--- src/rtl/heat_wash_sequencer.sv ---
// rtl/heat_wash_sequencer.sv - heater start/temp_ready initiator with timed wash phase
//
// Purpose: requests heating, waits for temp_ready with a timeout, runs a timed wash
// with heat held, then reports phase_done (one clock) or heat_fault (held until cleared).
//
// Optional feature macro: HEAT_RETRY_EN (one retry of the heat phase before faulting).
//
// Ports:
//   clk_i          system clock, rising edge
//   reset_i        asynchronous active-high reset
//   cycle_go_i     start request, sampled in IDLE only
//   cycle_abort_i  return to IDLE from any state except FAULT
//   fault_clear_i  leave FAULT to IDLE
//   temp_ready_i   heater at target temperature
//   heat_start_o   heater enable
//   motor_on_o     wash motor enable
//   phase_done_o   one-clock pulse on wash completion
//   heat_fault_o   high while in FAULT
//   phase_state_o  state encoding: IDLE=0 HEAT=1 WASH=2 DONE=3 FAULT=4 RETRY=5

module heat_wash_sequencer #(
    parameter int HEAT_TIMEOUT = 32,
    parameter int WASH_CYCLES  = 20
) (
    input  logic       clk_i,
    input  logic       reset_i,
    input  logic       cycle_go_i,
    input  logic       cycle_abort_i,
    input  logic       fault_clear_i,
    input  logic       temp_ready_i,
    output logic       heat_start_o,
    output logic       motor_on_o,
    output logic       phase_done_o,
    output logic       heat_fault_o,
    output logic [2:0] phase_state_o
);

    localparam int CMAX = (HEAT_TIMEOUT > WASH_CYCLES) ? HEAT_TIMEOUT : WASH_CYCLES;
    localparam int CW   = (CMAX > 2) ? $clog2(CMAX) : 1;

    localparam logic [CW-1:0] HEAT_LAST = CW'(HEAT_TIMEOUT - 1);
    localparam logic [CW-1:0] WASH_LAST = CW'(WASH_CYCLES - 1);

`ifdef HEAT_RETRY_EN
    typedef enum logic [2:0] {
        S_IDLE  = 3'd0,
        S_HEAT  = 3'd1,
        S_WASH  = 3'd2,
        S_DONE  = 3'd3,
        S_FAULT = 3'd4,
        S_RETRY = 3'd5
    } state_t;
`else
    typedef enum logic [2:0] {
        S_IDLE  = 3'd0,
        S_HEAT  = 3'd1,
        S_WASH  = 3'd2,
        S_DONE  = 3'd3,
        S_FAULT = 3'd4
    } state_t;
`endif

    state_t          state_q, state_d;
    logic [CW-1:0]   cnt_q, cnt_d;
    logic            heat_start_q, heat_start_d;
    logic            motor_on_q, motor_on_d;
    logic            phase_done_q, phase_done_d;
    logic            heat_fault_q, heat_fault_d;
`ifdef HEAT_RETRY_EN
    logic            retry_used_q, retry_used_d;
`endif

    always_ff @(posedge clk_i or posedge reset_i) begin
        if (reset_i) begin
            state_q      <= S_IDLE;
            cnt_q        <= '0;
            heat_start_q <= 1'b0;
            motor_on_q   <= 1'b0;
            phase_done_q <= 1'b0;
            heat_fault_q <= 1'b0;
`ifdef HEAT_RETRY_EN
            retry_used_q <= 1'b0;
`endif
        end else begin
            state_q      <= state_d;
            cnt_q        <= cnt_d;
            heat_start_q <= heat_start_d;
            motor_on_q   <= motor_on_d;
            phase_done_q <= phase_done_d;
            heat_fault_q <= heat_fault_d;
`ifdef HEAT_RETRY_EN
            retry_used_q <= retry_used_d;
`endif
        end
    end

    // The shared counter only advances while staying in HEAT or WASH; every state
    // change clears it, so each phase starts counting from zero on entry.
    always_comb begin
        state_d = state_q;
        cnt_d   = '0;
`ifdef HEAT_RETRY_EN
        retry_used_d = retry_used_q;
`endif
        case (state_q)
            S_IDLE: begin
                if (cycle_go_i && !cycle_abort_i) begin
                    state_d = S_HEAT;
                end
            end
            S_HEAT: begin
                if (cycle_abort_i) begin
                    state_d = S_IDLE;
                end else if (temp_ready_i) begin
                    state_d = S_WASH;
                end else if (cnt_q == HEAT_LAST) begin
`ifdef HEAT_RETRY_EN
                    if (!retry_used_q) begin
                        state_d      = S_RETRY;
                        retry_used_d = 1'b1;
                    end else begin
                        state_d = S_FAULT;
                    end
`else
                    state_d = S_FAULT;
`endif
                end else begin
                    cnt_d = cnt_q + CW'(1);
                end
            end
            S_WASH: begin
                // Heat loss outranks completion on the final wash clock.
                if (cycle_abort_i) begin
                    state_d = S_IDLE;
                end else if (!temp_ready_i) begin
                    state_d = S_FAULT;
                end else if (cnt_q == WASH_LAST) begin
                    state_d = S_DONE;
                end else begin
                    cnt_d = cnt_q + CW'(1);
                end
            end
            S_DONE: begin
                state_d = S_IDLE;
            end
            S_FAULT: begin
                if (fault_clear_i) begin
                    state_d = S_IDLE;
                end
            end
`ifdef HEAT_RETRY_EN
            S_RETRY: begin
                // One clock with heat_start low lets the heater drop temp_ready.
                if (cycle_abort_i) begin
                    state_d = S_IDLE;
                end else begin
                    state_d = S_HEAT;
                end
            end
`endif
            default: begin
                state_d = S_IDLE;
            end
        endcase
`ifdef HEAT_RETRY_EN
        if (state_d == S_IDLE) begin
            retry_used_d = 1'b0;
        end
`endif
    end

    // Outputs are decoded from the next state so they register alongside it.
    always_comb begin
        heat_start_d = (state_d == S_HEAT) || (state_d == S_WASH);
        motor_on_d   = (state_d == S_WASH);
        phase_done_d = (state_d == S_DONE);
        heat_fault_d = (state_d == S_FAULT);
    end

    assign heat_start_o  = heat_start_q;
    assign motor_on_o    = motor_on_q;
    assign phase_done_o  = phase_done_q;
    assign heat_fault_o  = heat_fault_q;
    assign phase_state_o = state_q;

endmodule
--- config.mk ---
export PLATFORM = asap7
export DESIGN_NAME = heat_wash_sequencer
export DESIGN_NICKNAME = d
export VERILOG_FILES = /design/src/rtl/heat_wash_sequencer.sv
export SDC_FILE = /design/constraint.sdc
export NUM_CORES = 1
export LEC_CHECK = 0
export ABC_AREA = 1
export BUFFER_PORTS_ARGS = -buffer_cell BUFx2_ASAP7_75t_R
export CAP_MARGIN = 10
export CELL_PAD_IN_SITES_DETAIL_PLACEMENT = 1
export CELL_PAD_IN_SITES_GLOBAL_PLACEMENT = 1
export CORE_ASPECT_RATIO = 0.7
export CORE_UTILIZATION = 44
export CORNER = TC
export DETAILED_ROUTE_END_ITERATION = 10
export HOLD_SLACK_MARGIN = 8.0
export PLACE_DENSITY_LB_ADDON = 0.3
export SYNTH_ARGS = -nofsm -noshare
export SYNTH_HDL_FRONTEND = slang
export SYNTH_SLANG_ARGS = --single-unit
--- constraint.sdc ---
# times in ps, capacitances in fF
create_clock -name clk_i -period 313 [get_ports clk_i]
set_clock_uncertainty 20 [all_clocks]
set_input_delay 15.65 -clock clk_i [delete_from_list [all_inputs] [get_ports clk_i]]
set_output_delay 15.65 -clock clk_i [all_outputs]
set_load 5 [all_outputs]
# Word-level counts from Yosys, hierarchy flattened
# Index checks and enable logic that the tools add are counted.
# word_totals
word_cells,36
latchBits,0
ram_bits,0
mem_bits_ro,0
input_bits,6
memories,0
output_inout_bits,7
regBits,12
# op_classes
n_lt_le_gt_ge,0
multipliers,0
eq_ne,9
add_sub_neg,1
shifts,0
n_mux,16
reduce_logical,4
div_mod_pow,0
bitwise_logic,0
# ops
cell,count
$mux 5,6
$mux 3,8
$pmux 3 s4,1
$eq 5x5->1 const B,2
$pmux 5 s2,1
$eq 3x2->1 const B,3
$eq 3x1->1 const B,2
$eq 3x3->1 const B,2
$add 5x1->5 const B,1
$logic_not 3->1,1
$logic_and 1x1->1,1
$logic_not 1->1,1
$logic_or 1x1->1,1

# Logic depth before layout (Yosys ltp)
# Gate-level depths: netlist of run 1.
# depth
depth_word,7
depth_mapped,9
ltp_nobuf,8

# Worst setup path after synthesis of run 1
# No wires, ideal clock.
# synth_timing
kind,register to register
from,register state_q[2] (netlist: phase_state_o[2])
to,register heat_start_q (netlist: heat_start_o)
synth_period_minus_slack_ps,265.9
setup_ps,22.6
required_time_ps,270.4
n_path_buf,0
t_arrival_ps,223.3
path_slack_ps,47.1
stages_incl_launch_ff,8
path_cell_list,DFFASRHQNx1 INVx2 NOR2x1 AO21x1 OR2x2 NAND2x2 NAND3x1 NAND2x2
# synth_between
elab_chain_cells,6
elab_cells_between_ends,16
classes_between,5 x eq/ne; 9 x mux; 2 x reduce/logical
# synth_lines
element,line_no,source
from (decl),63,"state_t state_q, state_d;"
from (signal assigned),85,state_q <= state_d;
$mux 3 (on tied branches),"137, 116",
$mux 3 (on tied branches),"135, 114",
$mux 3 (on tied branches),"133, 112",
$pmux 3 s4 (*),105,case (state_q)
$eq 3x1->1 or $eq 3x2->1 (tied branches),174,heat_start_d = (state_d == S_HEAT) || (state_d == S_WASH);
$logic_or 1x1->1 (*),174,
net heat_start_d,65,"logic heat_start_q, heat_start_d;"
to (signal assigned),87,heat_start_q <= heat_start_d;
to (decl),65,
# Mark *: on every way through the listed nets, which the timed path passes. The rest lies on a longest branch.

# Worst setup path after layout of run 1
# layout_timing
from,register state_q[0] (netlist: phase_state_o[0])
to,register heat_start_q (netlist: heat_start_o)
# The elaborated chain is that of the path after synthesis.

==> results of run 1 <==
## critical path: stages, from the launching register on
cell         delay [ps]
DFFASRHQNx1          99
NAND2x2              31
NOR2x1               21
NOR2x1               26
NOR2x2               18
NAND2x2              18
NAND3x1              17
NAND2x2              12
## power groups by stage
stage                     Combinational (W)  Sequential, W   Clock, W
final                             0.0000197      0.0000266  0.0000386
after global routing              0.0000207      0.0000267  0.0000405
after CTS                         0.0000197      0.0000266  0.0000385
after detailed placement          0.0000173      0.0000274          0
after global placement            0.0000172      0.0000274          0
after floorplan                   0.0000162      0.0000266          0
## kinds of logic (layout without fill, tap and decap cells)
logic type,Yosys count,after routing
other cells,1,11
compound gates,14,14
xor+xnor,2,2
buf+inv,22,48
flops,11,11
simple gates,35,35
## metal layers
layer | track usage [%] | share of wire [%] | routed length [um]
M7 | 0 | 0 | 0
M6 | 0 | 0 | 0
M5 | 3.119 | 5.2 | 11
M4 | 2.163 | 4.8 | 10
M3 | 12.05 | 49 | 103
M2 | 11.62 | 40 | 85
## stage by stage
step | cell area (um^2) | util [%]
6_report | 14.51 | 59.23
2_1_floorplan | 11.87 | -
4_1_cts | 14.51 | 59.23
3_5_place_dp | 13.14 | 53.63
5_1_grt | 14.51 | 59.23
3_3_place_gp | 13.14 | 53.63
## synth_stat cells (all sizes together) (2+ instances only)
master,number
AND2,2
AO21,2
AOI21,4
XOR2,2
NAND3,2
DFFASRHQN,11
NAND2,6
BUF,4
OAI21,7
INV,18
NOR2,14
AND3,6
## flip-flops by register name, indices dropped and copies added, names as in the netlist
name / flops
motor_on_o: 1
heat_start_o: 1
phase_done_o: 1
cnt_q: 5
phase_state_o: 3
## layout make-up
| class | count | area, um^2 | area share, % |
|---|---|---|---|
| multi-input combinational | 51 | 5.672 | 39.10 |
| sequential | 11 | 4.170 | 28.74 |
| timing repair buffer | 26 | 1.910 | 13.17 |
| inverter | 18 | 0.9769 | 6.734 |
| tap | 30 | 0.8748 | 6.030 |
| tie | 11 | 0.4811 | 3.317 |
| clock buffer | 4 | 0.4228 | 2.915 |
## worst paths after layout
kind                                end  slack [ps]
min                            cnt_q[1]          10
max                        heat_start_o          36
min reg2reg                    cnt_q[0]          65
min in group clk_i             cnt_q[1]          12
max reg2reg                heat_start_o          36
max in group asynchronous      cnt_q[4]         244
==> summary.txt, run 1 <==
Clock tree
  – Cts bufs inserted: 3
  – Clock insertion delay at the later pin of the skew report: between 40 and 50 ps
  – Count of instances resized after the clock tree is built: 0
  – TritonCTS clock tree: done
  – CTS Hold Bufs: 13
  – Buffer count from post-CTS setup fixing: 0
  – Maximum clock path buffer count: 2
  – Clk slew on worst S/H paths: 24 ps
  – Count of clock tree sinks: 11
  – Deepest level of the CTS H-tree: 1
  – Clk Tree Root Cell: BUFx2

Drt
  – Routed length per instance: roughly 1.4 um
  – Vias per cell: 5.212
  – Iter 0 DRT Violations: 5
  – Total wirelength of the detailed-routed design: 210 um
  – Number of routed nets with antenna violations: 0
  – Number of vias in the routed layout: 787
  – DRC errors left: 0
  – 1st-pass router iterations: 2

STA
  – Setup violations, final: 0
  – Hold Slack: around 9.8 ps
  – Slew headroom: 70.63%
  – Post-layout min period: 277.0 ps
  – Upper clock frequency limit: 3610 MHz
  – Count of final hold-check violations: 0
  – Actual transition at the worst max-transition pin: 94.00 ps
  – Setup repair after global routing missed its margin: no
  – Final Cycle Share: between 80 and 90%
  – Post-layout worst setup margin: 35.97 ps
  – Setup TNS: 0 ps
  – Final Max Tran Viols: 0

Synthesis
  – Synth area leaders: DFFASRHQNx1 36%, NOR2x1 9.2%, OAI21x1 7.1%
  – Warning count from the yosys run: 1
  – Post-synthesis cell type with the largest combined area: DFFASRHQNx1
  – XOR/XNOR Fraction of Synth Area: 2.806%
  – Number of synthesized register bits: 11
  – Post-synthesis sequential area ratio: 36.48%
  – Number of unique standard cell types used by synthesis: 28
  – Most frequently used flop master after synthesis: DFFASRHQNx1
  – Portion of synthesized cell area occupied by the leading cell type: 36.48%
  – Netlist area before placement: 11.43 um^2
  – Main combinational cell family by area after synthesis: simple AND/OR/NAND/NOR gates
  – Adder-cell share of the synthesized area: 0%
  – Area fraction in compound gates after synthesis: between 10% and 20%
  – Synth Instances: 85
  – Basic-gate share of the synthesized area counting and, or, nand and nor cells: 33.04%
  – Share of synthesized flip-flops with an asynchronous set or reset: 100.0%
  – Synth Area per Inst: 0.1345 um^2

Place
  – HPWL Detailed: 166.4 um
  – Last weighted congestion value of the routability-driven placer: about 0.46
  – I/O Buffers: 12
  – Worst slack after detailed placement: 35.63 ps
  – Placed Cells incl. Taps: between 100 and 150

Power and ir drop
  – Post-layout power: 0.00008493 W
  – Worst VDD drop: 1.005 mV
  – Power Density: 5855 mW/mm^2
  – Switch share: 33.90%
  – Switching pwr: between 0.00002 and 0.00003 W
  – Combinational power share: 23.2%
  – Share of power burned in the clock network: 45.4%
  – Relative contribution of sequential cells to total power: 31.3%
  – Total leakage power: 10.49 nW
  – Power Internal: 0.00005613 W

Global route
  – Residual overflow from global routing: 0
  – Largest net degree at the start of global routing: 12
  – Number of global-route vias before repair: 802
  – First-pass GRT wire length: around 360 um
  – Total GRT Usage: 5.878%

Layout
  – ANT cells: 0
  – Most used cells in the layout excluding fill and tap cells: 28 x BUFx2, 13 x INVx1, 12 x NOR2x1, 11 x DFFASRHQNx1, 11 x TIEHIx1
  – Non-filler instance count after layout: 151
  – Total Nets Final: 128
  – Fraction of layout instances using a drive strength above 1: 39.67%
  – Number of filler cells placed in the layout: about 190
  – Relative area change from synthesis to final layout: 26.91%
  – Leading cell type in the layout, fill and taps excluded: BUFx2

Run
  – Max Cap Violations: 0

Floorplan
  – Area of the core: around 24 um^2
  – DIE WIDTH: 8.092 um
  – Vertical die dimension: approximately 6.3 um
  – Effective utilization at floorplan: between 40% and 50%
  – Number of cell rows: 15
  – Top-Level Pins: 13
  – Total Die Area: between 50 and 60 um^2

Critical path
  – Crit-path max FO: 5
  – Worst endpoint required time: 320 ps
  – Beginning of the critical path: phase_state_o[0]
  – Kind of start point of the critical path: flop
  – Cells on worst reg2reg path: 7
  – Start of the worst register-to-register path: phase_state_o[0]
  – Worst Path Class, Setup: reg -> reg
  – Worst path arrival time: 284 ps
  – Crit. End Element: flop

Status
  – Result of the run: completed

Min path
  – Worst min path class: in -> async
Power figures use the tool's default switching activity.
==> run 2: changes to the inputs <==
CTS_BUF_LIST = BUFx16f_ASAP7_75t_R   (was default)
GPL_ROUTABILITY_DRIVEN = 0   (was default)
==> run 2 against run 1 <==
Against the previous run: global-route usage is 0.21 points higher; clock power is 130% higher; power is 57% higher; sequential power is 2% higher; count of clock-buffer cells in the layout is 1 lower; combinational power is 3% lower; final cell count is 2.6% lower; hold slack better by 1.8 ps; design area is 2.1% higher; first-iteration DRC count is 80% lower; non-clock buffer count is 4 lower.
==> summary.txt, run 2 (same netlist as run 1, synthesis figures left out) <==
Status
  – Result of the run: completed (unchanged)

STA
  – Count of final hold-check violations: 0 (unchanged)
  – Post-layout worst setup margin: 34.84 ps (was 35.97 ps)
  – Upper clock frequency limit: 3595 MHz (was 3610 MHz)
  – Final Max Tran Viols: 0 (unchanged)
  – Final Cycle Share: 88.87% (was 88.51%)
  – Slew headroom: 69.72% (was 70.63%)
  – Setup violations, final: 0 (unchanged)
  – Post-layout min period: 278.2 ps (was 277.0 ps)
  – Actual transition at the worst max-transition pin: 96.89 ps (was 94.00 ps)
  – Setup repair after global routing missed its margin: no (unchanged)
  – Setup TNS: 0 ps (unchanged)

Floorplan
  – Area of the core: 24.49 um^2 (unchanged)
  – Number of cell rows: 15 (unchanged)
  – Effective utilization at floorplan: 46.67% (unchanged)
  – Total Die Area: 50.69 um^2 (unchanged)
  – Top-Level Pins: 13 (unchanged)
  – Vertical die dimension: 6.264 um (unchanged)
  – DIE WIDTH: 8.092 um (unchanged)

Power and ir drop
  – Power Density: 9030 mW/mm^2 (was 5855 mW/mm^2)
  – Switch share: 25.35% (was 33.90%)
  – Combinational power share: 14.3% (was 23.2%)
  – Switching pwr: 0.00003391 W (was 0.00002879 W)
  – Worst VDD drop: 2.300 mV (was 1.005 mV)
  – Share of power burned in the clock network: 65.5% (was 45.4%)
  – Power Internal: 0.00009984 W (was 0.00005613 W)
  – Relative contribution of sequential cells to total power: 20.2% (was 31.3%)
  – Total leakage power: 11.22 nW (was 10.49 nW)

Min path
  – Worst min path class: in -> reg (was in -> async)
  – Worst min-delay path startpoint: cycle_abort_i
  – Worst hold endpoint: motor_on_o
  – Worst Hold Path Cells: 4

Clock tree
  – TritonCTS clock tree: done (unchanged)
  – Cts bufs inserted: 3 (unchanged)
  – Deepest level of the CTS H-tree: 1 (unchanged)
  – Maximum clock path buffer count: 2 (unchanged)
  – Clk slew on worst S/H paths: 8 ps (was 24 ps)
  – Clock insertion delay at the later pin of the skew report: 35 ps (was 42 ps)
  – Buffer count from post-CTS setup fixing: 0 (unchanged)
  – Count of clock tree sinks: 11 (unchanged)
  – Clk Tree Root Cell: BUFx16f (was BUFx2)

Drt
  – DRC errors left: 0 (unchanged)
  – 1st-pass router iterations: 2 (unchanged)
  – Number of vias in the routed layout: 793 (was 787)
  – Number of routed nets with antenna violations: 0 (unchanged)
  – Routed length per instance: 1.442 um (was 1.391 um)
  – Vias per cell: 5.395 (was 5.212)
  – Iter 0 DRT Violations: 1 (was 5)
  – Total wirelength of the detailed-routed design: 212 um (was 210 um)

Layout
  – Post-layout utilization of the core: 60.48% (was 59.23%)
  – Top register by number of flip-flops: cnt_q (unchanged)
  – Relative area change from synthesis to final layout: 29.59% (was 26.91%)
  – Max reg flops: 5 (unchanged)
  – Fraction of layout instances using a drive strength above 1: 37.61% (was 39.67%)
  – Most used cells in the layout excluding fill and tap cells: 21 x BUFx2, 13 x INVx1, 12 x NOR2x1, 11 x DFFASRHQNx1, 11 x TIEHIx1 (was 28 x BUFx2, 13 x INVx1, 12 x NOR2x1, 11 x DFFASRHQNx1, 11 x TIEHIx1)
  – Total Nets Final: 124 (was 128)
  – Leading cell type in the layout, fill and taps excluded: BUFx2 (unchanged)
  – ANT cells: 0 (unchanged)

Critical path
  – Crit-path max FO: 5 (unchanged)
  – Critical path cell sequence: NAND2x2 -> NOR2x1 -> NOR2x1 -> NOR2x2 -> NAND2x2 -> NAND3x1 -> NAND2x2 (unchanged)
  – Cells on worst reg2reg path: 7 (unchanged)
  – Worst path arrival time: 275 ps (was 284 ps)
  – Critical Path Most Common Cell: NAND2x2 (unchanged)
  – Worst endpoint required time: 310 ps (was 320 ps)
  – Crit. End Element: flop (unchanged)
  – Kind of start point of the critical path: flop (unchanged)
  – Worst-path cell with the longest stage delay: DFFASRHQNx1 (unchanged)
  – Slack of the worst reg-to-reg path: 35 ps (was 36 ps)
  – Worst Path Class, Setup: reg -> reg (unchanged)
  – Critical R2R Capture: heat_start_o (unchanged)
  – Start of the worst register-to-register path: phase_state_o[0] (unchanged)
  – Slowest stage delay, CP: 94 ps (was 99 ps)

Global route
  – GRT M2 Usage: 11.69% (was 11.62%)
  – Busiest metal layer after global routing: M3 (unchanged)
  – Total GRT Usage: 6.087% (was 5.878%)
  – GR M4 Demand/Resource: 1.923% (was 2.163%)
  – Largest net degree at the start of global routing: 12 (unchanged)
  – First-pass GRT wire length: 358 um (was 355 um)
  – M3 Resource Use GR: 12.53% (was 12.05%)
  – Residual overflow from global routing: 0 (unchanged)
  – Number of global-route vias before repair: 793 (was 802)

Place
  – Worst slack after detailed placement: 35.63 ps (unchanged)
  – I/O Buffers: 12 (unchanged)
  – HPWL Detailed: 166.4 um (unchanged)

Run
  – Max Cap Violations: 0 (unchanged)
## run 2: how the worst max path moves through the flow
stage,slack [ps],start,to
after CTS,38,phase_state_o[0],heat_start_o
final,35,phase_state_o[0],heat_start_o
after global routing,25,phase_state_o[0],heat_start_o
after floorplan,47,phase_state_o[2],heat_start_o
after detailed placement,36,phase_state_o[0],heat_start_o
after global placement,39,cnt_q[0],heat_start_o
## run 2: cell type report
| class | instances | area, um^2 |
|---|---|---|
| sequential | 11 | 4.170 |
| tie | 11 | 0.4811 |
| multi-input combinational | 51 | 5.672 |
| tap | 30 | 0.8748 |
| inverter | 18 | 0.9769 |
| clock buffer | 3 | 0.9623 |
| timing repair buffer | 22 | 1.618 |
| fill | 190 | 9.681 |
| clock inverter | 1 | 0.05832 |
## run 2: critical path, delay by kind of cell (launching register included)
| kind | cells | cell delay, ps |
|---|---|---|
| flip-flops | 1 | 94 |
| AND/OR/NAND/NOR | 7 | 144 |
## run 2: timing repair
item / in CTS / in global routing
hold endpoints to repair: 16 / 0
gates resized for setup: 0 / 0
hold buffers: 9 / 0
## run 2: power groups by stage
stage	clock network, W	registers (W)	logic (W)
final	0.0000876	0.0000270	0.0000191
after global routing	0.0000902	0.0000271	0.0000201
after CTS	0.0000882	0.0000270	0.0000191
after detailed placement	0	0.0000274	0.0000173
after global placement	0	0.0000274	0.0000172
after floorplan	0	0.0000266	0.0000162
## run 2: metrics by stage
stage / area, um^2 / power [W] / std cells / hold slack (ps)
2_1_floorplan: 11.87 / 0.00004279 / 95 / -7.262
3_3_place_gp: 13.14 / 0.00004455 / 134 / 17.27
3_5_place_dp: 13.14 / 0.00004473 / 134 / 17.84
4_1_cts: 14.81 / 0.0001344 / 147 / 10.60
5_1_grt: 14.81 / 0.0001374 / 147 / 11.84
6_report: 14.81 / 0.0001338 / 147 / 11.62
## run 2: routing by layer
layer,part of all wire [%],up-vias,wire [um]
M4,4.7,12,10
M2,40,440,84
M6,0,0,0
M7,0,-,0
M3,49,28,104
M5,6.6,0,14
M1,-,313,-
==> run 3: changes to the inputs <==
PLACE_DENSITY = 0.86   (was default)
PLACE_DENSITY_LB_ADDON = default   (was 0.3)
==> run 3 against run 2 <==
Against the previous run: register-to-register slack about the same; first-iteration DRC count rose to 25 times the previous value; clock power barely moved; sequential power hardly changed; sequential cell count unchanged; setup slack got worse by 1.1 ps; global-route usage increased by 0.23 points; routed wire length is 1.9% higher; hold slack got worse by 1.8 ps; sequential share of layout area is 0.17 points higher; die area unchanged; fmax down 0.41%; critical path type unchanged; largest cell class unchanged.
==> summary.txt, run 3 (same netlist as run 1, synthesis figures left out) <==
Drt
  – Total wirelength of the detailed-routed design: 216 um (was 212 um)
  – Number of routed nets with antenna violations: 0 (unchanged)
  – Iter 0 DRT Violations: 25 (was 1)
  – 1st-pass router iterations: 2 (unchanged)
  – Vias per cell: 5.466 (was 5.395)
  – DRC errors left: 0 (unchanged)
  – Routed length per instance: 1.479 um (was 1.442 um)
  – Number of vias in the routed layout: 798 (was 793)

Global route
  – Number of global-route vias before repair: 848 (was 793)
  – Total GRT Usage: 6.315% (was 6.087%)
  – Residual overflow from global routing: 0 (unchanged)
  – Largest net degree at the start of global routing: 12 (unchanged)
  – First-pass GRT wire length: 368 um (was 358 um)

STA
  – Post-layout min period: 279.3 ps (was 278.2 ps)
  – Actual transition at the worst max-transition pin: 99.48 ps (was 96.89 ps)
  – Setup violations, final: 0 (unchanged)
  – Final Max Tran Viols: 0 (unchanged)
  – Final Cycle Share: 89.24% (was 88.87%)
  – Setup TNS: 0 ps (unchanged)
  – Count of final hold-check violations: 0 (unchanged)
  – Setup repair after global routing missed its margin: no (unchanged)
  – Upper clock frequency limit: 3580 MHz (was 3595 MHz)
  – Slew headroom: 68.91% (was 69.72%)

Min path
  – Worst min-delay path startpoint: cycle_abort_i (unchanged)
  – Worst Hold Path Cells: 4 (unchanged)
  – Worst hold endpoint: motor_on_o (unchanged)
  – Worst min path class: in -> reg (unchanged)

Power and ir drop
  – Worst VDD drop: 2.224 mV (was 2.300 mV)
  – Power Density: 9083 mW/mm^2 (was 9030 mW/mm^2)
  – Total leakage power: 11.08 nW (was 11.22 nW)

Floorplan
  – Vertical die dimension: 6.264 um (unchanged)
  – Total Die Area: 50.69 um^2 (unchanged)
  – Effective utilization at floorplan: 46.67% (unchanged)
  – Number of cell rows: 15 (unchanged)
  – DIE WIDTH: 8.092 um (unchanged)
  – Top-Level Pins: 13 (unchanged)
  – Area of the core: 24.49 um^2 (unchanged)

Clock tree
  – Count of clock tree sinks: 11 (unchanged)
  – Cts bufs inserted: 3 (unchanged)
  – Deepest level of the CTS H-tree: 1 (unchanged)
  – Clk slew on worst S/H paths: 9 ps (was 8 ps)
  – Count of instances resized after the clock tree is built: 0 (unchanged)
  – Buffer count from post-CTS setup fixing: 0 (unchanged)
  – Clk Tree Root Cell: BUFx16f (unchanged)
  – Maximum clock path buffer count: 2 (unchanged)
  – TritonCTS clock tree: done (unchanged)
  – CTS Hold Bufs: 9 (unchanged)
  – Clock insertion delay at the later pin of the skew report: 36 ps (was 35 ps)

Place
  – HPWL Detailed: 172.2 um (was 166.4 um)
  – I/O Buffers: 12 (unchanged)
  – Placed Cells incl. Taps: 133 (was 134)

Layout
  – Most used cells in the layout excluding fill and tap cells: 21 x BUFx2, 13 x INVx1, 12 x NOR2x1, 11 x DFFASRHQNx1, 11 x TIEHIx1 (unchanged)
  – Max reg flops: 5 (unchanged)
  – Number of filler cells placed in the layout: 200 (was 190)
  – Non-filler instance count after layout: 146 (was 147)
  – Top register by number of flip-flops: cnt_q (unchanged)
  – Leading cell type in the layout, fill and taps excluded: BUFx2 (unchanged)
  – Total Nets Final: 123 (was 124)
  – ANT cells: 0 (unchanged)
  – Fraction of layout instances using a drive strength above 1: 37.07% (was 37.61%)
  – Relative area change from synthesis to final layout: 28.82% (was 29.59%)

Critical path
  – Start of the worst register-to-register path: phase_state_o[0] (unchanged)
  – Cells on worst reg2reg path: 7 (unchanged)
  – Kind of start point of the critical path: flop (unchanged)
  – Crit. End Element: flop (unchanged)
  – Slack of the worst reg-to-reg path: 34 ps (was 35 ps)
  – Crit-path max FO: 5 (unchanged)
  – Worst Path Class, Setup: reg -> reg (unchanged)
  – Worst endpoint required time: 310 ps (about the same)
  – Critical R2R Capture: heat_start_o (unchanged)
  – Worst path arrival time: 276 ps (was 275 ps)

Run
  – Max Cap Violations: 0 (unchanged)

Status
  – Result of the run: completed (unchanged)
-- run 3: changes by cell type in the layout (fill, tap and decap cells not counted), sizes merged --
cell and change:
BUF -1
-- run 3: how the worst max path moves through the flow --
stage                           from            to  slack [ps]  cells past startpoint
detailed placement  phase_state_o[0]  heat_start_o          33                      7
CTS                 phase_state_o[0]  heat_start_o          34                      7
global placement    phase_state_o[0]  heat_start_o          36                      7
finish              phase_state_o[0]  heat_start_o          34                      7
floorplan           phase_state_o[2]  heat_start_o          47                      7
global route        phase_state_o[0]  heat_start_o          25                      7
-- run 3: critical path: stages (launching register included) --
cell	delay (ps)
DFFASRHQNx1	96
NAND2x2	33
NOR2x1	21
NOR2x1	25
NOR2x2	17
NAND2x2	17
NAND3x1	17
NAND2x2	13
-- run 3: layer usage --
| layer | vias up | track usage (%) | part of all wire (%) | wire, um |
|---|---|---|---|---|
| M4 | 17 | 2.404 | 4.6 | 10 |
| M3 | 28 | 13.79 | 52 | 113 |
| M6 | 0 | 0 | 0 | 0 |
| M2 | 442 | 11.94 | 38 | 83 |
| M1 | 311 | - | - | - |
| M7 | - | 0 | 0 | 0 |
| M5 | 0 | 2.836 | 3.7 | 8 |
-- run 3: report_power, final --
part / switching [W] / internal [W]
clock network: 0.0000210 / 0.0000669
logic: 0.0000114 / 0.00000727
registers: 0.00000174 / 0.0000253
-- run 3: cell type report --
cell class,instances,area [um^2],share of cell area [%]
clock buffers,3,0.9623,6.535
flip-flops and latches,11,4.170,28.32
tie cells,11,0.4811,3.267
inverters,18,0.9769,6.634
well taps,30,0.8748,5.941
repair buffers,21,1.531,10.40
clock inverters,1,0.05832,0.3960
multi-input cells,51,5.672,38.51
-- run 3: stage by stage --
stage	instance area [um^2]	hold WS, ps	total power [W]	setup WS (ps)	utilization, %
3_3_place_gp	13.05	17.55	0.00004412	36.39	53.27
2_1_floorplan	11.87	-7.262	0.00004279	47.08	-
6_report	14.73	9.797	0.0001338	33.69	60.12
5_1_grt	14.73	9.892	0.0001375	25.11	60.12
4_1_cts	14.73	9.184	0.0001340	33.65	60.12
3_5_place_dp	13.05	17.09	0.00004436	33.37	53.27
